--- src/rtl/reg_writeback_unit.sv ---
// MEM/WB pipeline latch and register-file write-back driver.
// Also tracks outstanding writes per register so decode can detect rs/rt hazards.
module reg_writeback_unit #(
  parameter int DATA_WIDTH = 32,
  parameter int REG_ADDR_W = 5,
  parameter int PEND_CNT_W = 2
) (
  input  logic                  clk,
  input  logic                  reset,
  input  logic                  mem_valid,
  input  logic                  mem_reg_write,
  input  logic                  mem_mem_to_reg,
  input  logic [REG_ADDR_W-1:0] mem_write_reg,
  input  logic [DATA_WIDTH-1:0] mem_alu_result,
  input  logic [DATA_WIDTH-1:0] mem_read_data,
  input  logic                  stall,
  input  logic                  flush,
  input  logic                  issue_valid,
  input  logic [REG_ADDR_W-1:0] issue_reg,
  input  logic                  squash_valid,
  input  logic [REG_ADDR_W-1:0] squash_reg,
  input  logic [REG_ADDR_W-1:0] rs_num,
  input  logic [REG_ADDR_W-1:0] rt_num,
  output logic                  rs_pending,
  output logic                  rt_pending,
  output logic                  wb_valid,
  output logic                  regWrite,
  output logic [REG_ADDR_W-1:0] write_reg_num,
  output logic [DATA_WIDTH-1:0] write_data,
  output logic                  sb_error
);

  localparam int NREG = 1 << REG_ADDR_W;
  localparam int SW   = PEND_CNT_W + 2;
  localparam logic signed [SW-1:0] ONE    = SW'(1);
  localparam logic signed [SW-1:0] ZERO   = '0;
  localparam logic signed [SW-1:0] CMAX_S = SW'((1 << PEND_CNT_W) - 1);

  logic [PEND_CNT_W-1:0] cnt     [NREG];
  logic [PEND_CNT_W-1:0] cnt_nxt [NREG];
  logic                  clip;
  logic                  wb_commit;

  // A held write is only retired once, on the edge where the latch moves on.
  assign wb_commit = regWrite & (~stall | flush);

  assign rs_pending = (cnt[rs_num] != '0);
  assign rt_pending = (cnt[rt_num] != '0);

  always_comb begin
    logic signed [SW-1:0] sum;
    // NOTE: every combinational output gets a default first so no path leaves it unassigned (no latch).
    clip       = 1'b0;
    sum        = '0;
    cnt_nxt[0] = '0;
    for (int i = 1; i < NREG; i++) begin
      sum = $signed({2'b00, cnt[i]});
      if (issue_valid && issue_reg == REG_ADDR_W'(i))
        sum = sum + ONE;
      if (wb_commit && write_reg_num == REG_ADDR_W'(i))
        sum = sum - ONE;
      if (squash_valid && squash_reg == REG_ADDR_W'(i))
        sum = sum - ONE;
      if (sum < ZERO) begin
        cnt_nxt[i] = '0;
        clip       = 1'b1;
      end else if (sum > CMAX_S) begin
        cnt_nxt[i] = CMAX_S[PEND_CNT_W-1:0];
        clip       = 1'b1;
      end else begin
        cnt_nxt[i] = sum[PEND_CNT_W-1:0];
      end
    end
  end

  // NOTE: sequential state uses non-blocking assignments so every flop samples pre-edge values.
  always_ff @(posedge clk) begin
    if (!reset) begin
      wb_valid      <= 1'b0;
      regWrite      <= 1'b0;
      write_reg_num <= '0;
      write_data    <= '0;
      sb_error      <= 1'b0;
      // NOTE: the counters are flops, not RAM, and must clear so no phantom hazards survive reset.
      for (int i = 0; i < NREG; i++)
        cnt[i] <= '0;
    end else begin
      if (flush) begin
        wb_valid <= 1'b0;
        regWrite <= 1'b0;
      end else if (!stall) begin
        wb_valid      <= mem_valid;
        regWrite      <= mem_valid & mem_reg_write & (mem_write_reg != '0);
        write_reg_num <= mem_write_reg;
        write_data    <= mem_mem_to_reg ? mem_read_data : mem_alu_result;
      end
      for (int i = 0; i < NREG; i++)
        cnt[i] <= cnt_nxt[i];
      if (clip)
        sb_error <= 1'b1;
    end
  end

endmodule
--- config.mk ---
export PLATFORM = asap7
export DESIGN_NAME = reg_writeback_unit
export DESIGN_NICKNAME = d
export VERILOG_FILES = /design/src/rtl/reg_writeback_unit.sv
export SDC_FILE = /design/constraint.sdc
export NUM_CORES = 1
export LEC_CHECK = 0
export ABC_CLOCK_PERIOD_IN_PS = 480
export BUFFER_PORTS_ARGS = -buffer_cell BUFx4_ASAP7_75t_R
export CORE_MARGIN = 0.75
export CORE_UTILIZATION = 61
export CORNER = TC
export CTS_BUF_LIST = BUFx2_ASAP7_75t_R BUFx4_ASAP7_75t_R BUFx8_ASAP7_75t_R
export DETAILED_ROUTE_END_ITERATION = 8
export PLACE_DENSITY_LB_ADDON = 0.3
export SYNTH_ARGS = -nofsm -noshare
export SYNTH_HDL_FRONTEND = slang
export SYNTH_SLANG_ARGS = --single-unit
--- constraint.sdc ---
# times in ps, capacitances in fF
create_clock -name clk -period 480 [get_ports clk]
set_input_delay 72 -clock clk [delete_from_list [all_inputs] [get_ports clk]]
set_output_delay 72 -clock clk [all_outputs]
set_load 1 [all_outputs]
==> results.sh, run 1 <==
export IMPL_final_setup_worst_slack_ps=52.8
export IMPL_rsz0062_at_grt="no"
export IMPL_root_buffer="BUFx4_ASAP7_75t_R"
export IMPL_finalWorstPathRequiredPeriod_ps=427
export IMPL_globalplace_congestion=0.679
export IMPL_internal_power_uw=380
export IMPL_placement_io_buffers=139
export IMPL_critical_path_max_stage_delay_ps=90
export IMPL_remaining_overflow_grt=0
export IMPL_cts_inserted_buffers=9
export IMPL_multi_input_area_um2=105
export IMPL_nNetsFinal=1504
export IMPL_vias=13200
export IMPL_ir_worst_vdd_v=0.00158
export IMPL_path_cells="NAND2x1, OA21x2, AO21x1, AO32x1, OA211x2, AO21x1, BUFx4"
export IMPL_report_final_slew_viol_count=0
export IMPL_syn_num_nets=1480
export IMPL_floorplan_die_area_um2=297
export IMPL_crit_slowest_cell="DFFHQNx1_ASAP7_75t_R"
export IMPL_min_period_over_period=0.890
export IMPL_drt_total_wl_mm=3.83
export IMPL_postSynthAreaPerCell_um2=0.109
export IMPL_netlist_cell_type_count=44
export IMPL_routedWlPerCell_um=2.51
export IMPL_cts_hold_fix_buffers=0
export IMPL_combined_global_route_utilization_of_all_metal_layers=0.152
export IMPL_chipWidth_um=17.2
export IMPL_routedLengthm2_mm=1.25
export IMPL_max_freq_mhz=2340
export IMPL_path_clk_slew_ps=37
export IMPL_via_count_of_the_first_global_routing_pass=11400
export IMPL_clockBufferDepth=2
export IMPL_cp_data_arrival_time_ps=355
export IMPL_cts_repair_resize_count=0
export IMPL_areaGrowthSynthToFinish_pct=6.80
export IMPL_seq_area_frac_synth=0.197
export IMPL_crit_path_frequent_cell="AO21x1_ASAP7_75t_R"
export IMPL_finalSetupTns_ps=0
export IMPL_drive_gt1_frac=0.408
export IMPL_buffering_stage_count_on_the_worst_path_with_inverters_included=1
export IMPL_number_of_levels_in_the_clock_h_tree=3
export IMPL_net_switching_power_uw=182
export IMPL_type_of_origin_of_the_critical_path="register"
export IMPL_nFillCells=1321
export IMPL_ys_async_sr_fraction=0
export IMPL_coreArea_um2=246
export IMPL_maxSlewHeadroom=0.175
export IMPL_hold_path_class="in -> reg"
export IMPL_initial_core_utilization=0.613
export IMPL_pwr_share_comb=0.250
export IMPL_floorplan_die_height_um=17.2
export IMPL_diodes=0
export IMPL_synth_ff_type="DFFHQNx1_ASAP7_75t_R"
export IMPL_ioPinCount=140
export IMPL_pin_count_of_the_biggest_net_entering_global_routing=86
export IMPL_fp_row_count=58
export IMPL_run_status="complete, no violations"
export IMPL_seq_area_um2=29.7
export IMPL_finalClockSkew_ps=5.96
export IMPL_via_per_inst=8.62
export IMPL_detailed_place_hpwl_mm=2.97
export IMPL_switching_part_of_the_total_power=0.324
export IMPL_drt_pass1_iterations=4
export IMPL_clk_latency_ps=72
export IMPL_route_m4_wl_um=622
export IMPL_pwr_share_seq=0.478
export IMPL_tritoncts="done"
export IMPL_syn_inst=1382
export IMPL_cts_sink_count=102
export IMPL_tightest_slew_ps=264
export IMPL_dp_slack_ps=42.1
export IMPL_worst_path_max_fanout=9
export IMPL_timing_critical_path_to_type="output pin"
export IMPL_max_cap_viol_count=0
export IMPL_m3_length_mm=1.80
export IMPL_topRoutingLayerUsed="M6"
export IMPL_postCtsSetupRepairBufs=0
export IMPL_yosys_warnings=1
export IMPL_power_leakage_nw=169
export IMPL_finalHoldViolCount=0
export IMPL_first_iter_violations=401
export IMPL_crit_required_ps=408
export IMPL_final_cells=1527
export IMPL_power_density_nw_per_um2=3490
export IMPL_p_clk_frac=0.272
export IMPL_setup_violations=0
export IMPL_cell_area_after_technology_mapping_um2=151
export IMPL_criticalPathCategory="reg -> out"
export IMPL_drc=0
export IMPL_synth_ff_latch_count=102
export IMPL_count_of_nets_left_with_antenna_violations_after_detail_routing=0
export IMPL_total_power_uw=562
export IMPL_number_of_placed_instances_taps_included=1511
export IMPL_grt_pass1_wl_mm=5.82
export IMPL_critPathTopFamily="compound AO/OA/AOI/OAI gates"
## worst paths after layout
path | startpoint | to | slack (ps) | cells after the start
worst max-delay path | cnt[1][1] | rt_pending | 53 | 7
worst min-delay path | stall | wb_valid | 29 | 3
worst max register to register | write_reg_num[2] | sb_error | 58 | 8
worst min register to register | wb_valid | wb_valid | 65 | 2
## per-stage QoR
step                instance area (µm²)   util  hold slack (ps)
floorplan                           151      -             62.2
global placement                    159  0.646             66.1
detailed placement                  159  0.646             65.1
CTS                                 161  0.655             28.4
global route                        161  0.655             26.9
finish                              161  0.655             28.7
## synthesized netlist by cell type (30+ instances only)
master	number	area share
OA211x2_ASAP7_75t_R	86	0.066
NOR2x1_ASAP7_75t_R	47	0.027
INVx1_ASAP7_75t_R	128	0.037
AND4x1_ASAP7_75t_R	37	0.025
OR4x1_ASAP7_75t_R	37	0.025
AND3x1_ASAP7_75t_R	99	0.057
OA21x2_ASAP7_75t_R	115	0.078
OR3x1_ASAP7_75t_R	30	0.017
AND2x2_ASAP7_75t_R	123	0.071
OAI22x1_ASAP7_75t_R	32	0.031
AO21x1_ASAP7_75t_R	142	0.082
NAND2x1_ASAP7_75t_R	77	0.045
BUFx2_ASAP7_75t_R	113	0.055
DFFHQNx1_ASAP7_75t_R	102	0.20
## sequential cells by signal (all words and copies together) (netlist names)
register / flops
regWrite: 1
sb_error: 1
cnt: 62
write_data: 32
wb_valid: 1
write_reg_num: 5
## power groups by stage
| stage | clock network (mW) | logic [mW] | registers, mW |
|---|---|---|---|
| 4_1_cts | 0.154 | 0.139 | 0.269 |
| 3_3_place_gp | 0 | 0.138 | 0.280 |
| 3_5_place_dp | 0 | 0.139 | 0.280 |
| 5_1_grt | 0.160 | 0.146 | 0.269 |
| 6_report | 0.153 | 0.140 | 0.269 |
| 2_1_floorplan | 0 | 0.102 | 0.275 |
## cells by family after synthesis
| group | synth area share |
|---|---|
| and+or+nand+nor | 0.320 |
| AOI/OAI and AO/OA | 0.344 |
| buffers and inverters | 0.108 |
| DFF | 0.197 |
| xor gates and xnor gates | 0.0308 |
## cell usage in the layout (no fill, tap or decap), drive strengths merged, types with 48 or more instances in the layout
cell,synthesis,layout
AND2,123,123
OA211,86,86
DFFHQN,102,102
AND3,101,101
BUF,131,153
INV,139,144
NOR2,48,48
OA21,115,115
NAND2,78,78
AO21,143,143
## per-layer routing
metal / vias to the layer above / track usage
M1: 5003 / -
M2: 6853 / 0.339
M3: 1141 / 0.297
M4: 159 / 0.0649
M5: 4 / 0.0430
M6: 0 / 0
M7: - / 0
## worst min-delay path: stages
cell and delay [ps]:
BUFx4_ASAP7_75t_R 23, NAND2x1_ASAP7_75t_R 9, AND4x1_ASAP7_75t_R 16
## layout make-up
type | count | share of cell area
clock buffers | 9 | 0.00570
clock inverters | 7 | 0.00787
inverters | 139 | 0.0392
multi-input cells | 1010 | 0.650
flip-flops and latches | 102 | 0.185
well taps | 116 | 0.0210
repair buffers | 144 | 0.0911
Note: power is estimated with default switching activity, not from simulation.
==> run 2: changes to the inputs <==
GPL_TIMING_DRIVEN = 0   (was unset)
==> run 2 against run 1 <==
Against the previous run:
- clock skew rose by 0.81 ps
- total power rose by 5.6%
- sequential share of layout area fell by 1.1 points
- register-to-register slack improved by 2 ps
- die area did not move
- utilization rose by 4.1 points
- routed wire length rose by 6.2%
- clock power rose by 14%
- global-route usage rose by 0.92 points
==> results.sh, run 2 (synthesis results as in run 1) <==
export IMPL_run_status="complete, no violations"
export IMPL_initial_core_utilization=0.613
export IMPL_root_buffer="BUFx4_ASAP7_75t_R"
export IMPL_number_of_placed_instances_taps_included=1631
export IMPL_switching_part_of_the_total_power=0.340
export IMPL_postCtsSetupRepairBufs=0
export IMPL_internal_power_uw=391
export IMPL_worst_path_max_fanout=8
export IMPL_final_setup_worst_slack_ps=53.7
export IMPL_ioPinCount=140
export IMPL_hold_path_class="in -> reg"
export IMPL_cts_sink_count=102
export IMPL_rsz0062_at_grt="no"
export IMPL_fp_row_count=58
export IMPL_crit_slowest_cell="DFFHQNx1_ASAP7_75t_R"
export IMPL_drt_total_wl_mm=4.07
export IMPL_type_of_origin_of_the_critical_path="register"
export IMPL_critical_path_max_stage_delay_ps=56
export IMPL_setup_violations=0
export IMPL_path_cells="BUFx2, AND2x2, AO21x1, OR2x2, OA211x2, OA21x2, OAI21x1, OA21x2, BUFx4"
export IMPL_max_cap_viol_count=0
export IMPL_final_cells=1647
export IMPL_route_m4_wl_um=643
export IMPL_dp_slack_ps=34.7
export IMPL_min_path_cells=3
export IMPL_via_per_inst=8.45
export IMPL_timing_critical_path_to_type="output pin"
export IMPL_floorplan_die_area_um2=297
export IMPL_combined_global_route_utilization_of_all_metal_layers=0.161
export IMPL_globalplace_congestion=0.699
export IMPL_path_clk_slew_ps=42
export IMPL_nNetsFinal=1624
export IMPL_placement_io_buffers=133
export IMPL_pin_count_of_the_biggest_net_entering_global_routing=24
export IMPL_power_leakage_nw=184
export IMPL_ff2ff_path_depth=10
export IMPL_net_switching_power_uw=202
export IMPL_power_density_nw_per_um2=3460
export IMPL_drc=0
export IMPL_areaGrowthSynthToFinish_pct=13.5
export IMPL_final_cell_mix="AO21x1_ASAP7_75t_R, BUFx4_ASAP7_75t_R, INVx1_ASAP7_75t_R, AND2x2_ASAP7_75t_R, OA21x2_ASAP7_75t_R"
export IMPL_finalWorstPathRequiredPeriod_ps=426
export IMPL_pwr_share_comb=0.261
export IMPL_routedWlPerCell_um=2.47
export IMPL_detailed_place_hpwl_mm=3.19
export IMPL_remaining_overflow_grt=0
export IMPL_pwr_share_seq=0.446
export IMPL_drt_pass1_iterations=6
export IMPL_ir_worst_vdd_v=0.00183
export IMPL_cts_hold_fix_buffers=0
export IMPL_crit_required_ps=408
export IMPL_floorplan_die_height_um=17.2
export IMPL_routedLengthm2_mm=1.34
export IMPL_chipWidth_um=17.2
export IMPL_tritoncts="done"
export IMPL_p_clk_frac=0.293
export IMPL_m3_length_mm=1.94
export IMPL_grt_pass1_wl_mm=6.17
export IMPL_vias=13900
export IMPL_maxSlewHeadroom=0.628
export IMPL_count_of_nets_left_with_antenna_violations_after_detail_routing=0
export IMPL_first_iter_violations=438
export IMPL_coreArea_um2=246
export IMPL_cts_repair_resize_count=0
export IMPL_drive_gt1_frac=0.455
export IMPL_report_final_slew_viol_count=0
export IMPL_crit_path_frequent_cell="OA21x2_ASAP7_75t_R"
export IMPL_largestRegisters="cnt x62, write_data x32, write_reg_num x5"
export IMPL_number_of_levels_in_the_clock_h_tree=3
export IMPL_cp_data_arrival_time_ps=354
export IMPL_cts_inserted_buffers=9
export IMPL_criticalPathCategory="reg -> out"
export IMPL_tightest_slew_ps=119
export IMPL_largest_reg_flops=62
export IMPL_min_period_over_period=0.888
export IMPL_max_freq_mhz=2350
export IMPL_post_route_core_utilization=0.696
export IMPL_finalSetupTns_ps=0
export IMPL_finalClockSkew_ps=6.77
export IMPL_via_count_of_the_first_global_routing_pass=12300
export IMPL_clockBufferDepth=2
export IMPL_clk_latency_ps=75
export IMPL_finalHoldViolCount=0
export IMPL_diodes=0
export IMPL_regMostFlops="cnt"
[run 2: changes by cell type in the layout (fill, tap and decap cells not counted), moves of 2 or more]
cell	change
BUFx4_ASAP7_75t_R	-6
BUFx6f_ASAP7_75t_R	+2
CKINVDCx9p33_ASAP7_75t_R	+2
CKINVDCx6p67_ASAP7_75t_R	+2
BUFx2_ASAP7_75t_R	+113
BUFx3_ASAP7_75t_R	+11
[run 2: final cells by class]
cell class	instances	area [µm²]
Multi-Input combinational cell	1010	105
Fill cell	1335	74.9
Sequential cell	102	29.7
Timing Repair Buffer	133	13.6
Buffer	131	9.99
Inverter	139	6.31
Tap cell	116	3.38
Clock inverter	7	2.45
Clock buffer	9	0.919
[run 2: path summary, 6_finish.rpt]
check              startpoint    endpoint  slack [ps]
max reg2reg  write_reg_num[3]    sb_error          61
min reg2reg          wb_valid    wb_valid          64
min                     stall    wb_valid          26
max                 cnt[8][1]  rs_pending          54
[run 2: metrics by stage]
| step | total power [mW] | hold WS, ps | cell area [µm²] |
|---|---|---|---|
| after floorplan | 0.378 | 62.2 | 151 |
| after global placement | 0.427 | 65.1 | 168 |
| after detailed placement | 0.428 | 64.7 | 168 |
| after CTS | 0.591 | 25.2 | 171 |
| after global routing | 0.606 | 23.1 | 171 |
| final | 0.593 | 25.9 | 171 |
[run 2: per-layer routing]
layer,vias to the layer above,track usage,share of wire
M2,7227,0.365,0.33
M1,5243,-,-
M4,176,0.0574,0.16
M6,0,0,0
M5,4,0.0404,0.036
M3,1265,0.323,0.48
M7,-,0,0
[run 2: worst max-delay path, delay by kind of cell, from the launching register on]
| family | cells | cell delay [ps] |
|---|---|---|
| AO/OA/AOI/OAI | 5 | 117 |
| flip-flops | 1 | 56 |
| buffers and inverters | 2 | 54 |
| AND/OR/NAND/NOR | 2 | 51 |
[run 2: power by group through the flow]
stage                     sequential [mW]  clock, mW  combinational (mW)
final                               0.265      0.174               0.155
after global routing                0.265      0.182               0.160
after CTS                           0.265      0.174               0.153
after detailed placement            0.276          0               0.153
after global placement              0.276          0               0.151
after floorplan                     0.275          0               0.102
==> run 3: changes to the inputs <==
CORE_UTILIZATION = 43   (was 61)
==> run 3 against run 2 <==
Against the previous run:
- sequential power is essentially flat
- first-iteration DRC count grew 3.0%
- global-route usage shrank 3.9 points
- worst hold slack gained 3.0 ps
- largest cell class unchanged
- design area shrank 0.23%
- critical path depth is the same
- cell count grew 1.3%
- utilization shrank 20 points
- critical path type unchanged
- total power shrank 3.4%
- routed wire length grew 4.2%
- combinational power is essentially flat
==> results.sh, run 3 (synthesis results as in run 1) <==
export IMPL_run_status="complete, no violations"
export IMPL_cp_data_arrival_time_ps=351
export IMPL_max_cap_viol_count=0
export IMPL_placement_io_buffers=133
export IMPL_detailed_place_hpwl_mm=3.32
export IMPL_crit_required_ps=408
export IMPL_coreArea_um2=348
export IMPL_drt_total_wl_mm=4.24
export IMPL_ioPinCount=140
export IMPL_pwr_share_comb=0.270
export IMPL_diodes=0
export IMPL_dp_slack_ps=40.8
export IMPL_criticalPathCategory="reg -> out"
export IMPL_tritoncts="done"
export IMPL_fp_row_count=69
export IMPL_r2r_start="write_reg_num[3]"
export IMPL_count_of_nets_left_with_antenna_violations_after_detail_routing=0
export IMPL_path_cells="BUFx2, AND2x2, AO21x1, AO32x1, OR3x1, OA21x2, OAI21x1, OA21x2, BUFx4"
export IMPL_seq_area_um2=29.7
export IMPL_hp_start="stall"
export IMPL_crit_reg2reg_capture="sb_error"
export IMPL_root_buffer="BUFx4_ASAP7_75t_R"
export IMPL_number_of_placed_instances_taps_included=1653
export IMPL_min_path_cells=3
export IMPL_p_clk_frac=0.268
export IMPL_report_final_slew_viol_count=0
export IMPL_hold_path_end="wb_valid"
export IMPL_multi_input_area_um2=105
export IMPL_whs_ps=28.9
export IMPL_cts_hold_fix_buffers=0
export IMPL_worst_path_max_fanout=7
export IMPL_final_setup_worst_slack_ps=57.2
export IMPL_floorplan_die_area_um2=409
export IMPL_rsz0062_at_grt="no"
export IMPL_vias=13700
export IMPL_via_count_of_the_first_global_routing_pass=11800
export IMPL_grt_pass1_wl_mm=6.27
export IMPL_via_per_inst=8.24
export IMPL_routedWlPerCell_um=2.54
export IMPL_setup_violations=0
export IMPL_cts_repair_resize_count=0
export IMPL_drt_pass1_iterations=4
export IMPL_nNetsFinal=1624
export IMPL_largestRegisters="cnt x62, write_data x32, write_reg_num x5"
export IMPL_final_cells=1669
export IMPL_finalHoldViolCount=0
export IMPL_crit_slowest_cell="DFFHQNx1_ASAP7_75t_R"
export IMPL_power_leakage_nw=184
export IMPL_post_route_core_utilization=0.491
export IMPL_combined_global_route_utilization_of_all_metal_layers=0.123
export IMPL_crit_path_frequent_cell="OA21x2_ASAP7_75t_R"
export IMPL_drc=0
export IMPL_nFillCells=1891
export IMPL_largest_reg_flops=62
export IMPL_remaining_overflow_grt=0
export IMPL_internal_power_uw=387
export IMPL_first_iter_violations=451
export IMPL_pin_count_of_the_biggest_net_entering_global_routing=20
export IMPL_pwr_share_seq=0.462
export IMPL_timing_reg2reg_setup_slack_ps=67
export IMPL_critical_path_max_stage_delay_ps=53
export IMPL_type_of_origin_of_the_critical_path="register"
export IMPL_ff2ff_path_depth=10
export IMPL_postCtsSetupRepairBufs=0
export IMPL_chipWidth_um=20.2
export IMPL_cts_sink_count=102
export IMPL_timing_critical_path_to_type="output pin"
export IMPL_final_cell_mix="AO21x1_ASAP7_75t_R, BUFx4_ASAP7_75t_R, INVx1_ASAP7_75t_R, AND2x2_ASAP7_75t_R, OA21x2_ASAP7_75t_R"
export IMPL_max_freq_mhz=2370
export IMPL_areaGrowthSynthToFinish_pct=13.2
export IMPL_ir_worst_vdd_v=0.00186
export IMPL_finalWorstPathRequiredPeriod_ps=423
export IMPL_net_switching_power_uw=186
export IMPL_number_of_levels_in_the_clock_h_tree=3
export IMPL_clk_latency_ps=76
export IMPL_cts_inserted_buffers=9
export IMPL_min_period_over_period=0.881
export IMPL_path_clk_slew_ps=34
export IMPL_initial_core_utilization=0.433
export IMPL_post_route_cell_area_um2=171
export IMPL_finalClockSkew_ps=6.98
export IMPL_tightest_slew_ps=122
export IMPL_floorplan_die_height_um=20.2
export IMPL_total_power_uw=573
export IMPL_power_density_nw_per_um2=3360
export IMPL_hold_path_class="in -> reg"
export IMPL_maxSlewHeadroom=0.620
export IMPL_postPlaceCellArea_um2=168
export IMPL_clockBufferDepth=2
export IMPL_switching_part_of_the_total_power=0.325
export IMPL_globalplace_congestion=0.622
export IMPL_regMostFlops="cnt"
export IMPL_drive_gt1_frac=0.455
export IMPL_finalSetupTns_ps=0
-- run 3: per-layer routing --
| metal | GRT usage | wire (µm) |
|---|---|---|
| M6 | 0 | 2 |
| M7 | 0 | 0 |
| M5 | 0.0339 | 148 |
| M2 | 0.282 | 1530 |
| M3 | 0.238 | 2000 |
| M4 | 0.0432 | 564 |
-- run 3: final cells by class --
type	instances	area share
Multi-Input combinational cell	1010	0.614
Sequential cell	102	0.174
Timing Repair Buffer	133	0.0795
Buffer	131	0.0585
Inverter	139	0.0370
Tap cell	138	0.0236
Clock inverter	6	0.00785
Clock buffer	10	0.00581
-- run 3: critical path, delay by kind of cell, from the launching register on --
family,cells,cell delay (ps)
compound gates,5,108
buf+inv,2,54
flops,1,53
simple gates,2,59
-- run 3: how the worst max path moves through the flow --
stage	end	depth (start not counted)	slack [ps]	from
floorplan	sb_error	9	96	squash_reg[1]
global placement	sb_error	10	42	squash_reg[0]
detailed placement	sb_error	10	41	squash_reg[0]
CTS	rt_pending	8	56	cnt[1][0]
global route	rs_pending	9	43	cnt[21][0]
finish	rs_pending	9	57	cnt[21][0]
-- run 3: power groups by stage --
stage	Clock (mW)	Combinational (mW)	Sequential [mW]
finish	0.154	0.154	0.265
global route	0.164	0.160	0.265
CTS	0.156	0.154	0.265
detailed placement	0	0.153	0.276
global placement	0	0.153	0.276
floorplan	0	0.102	0.275
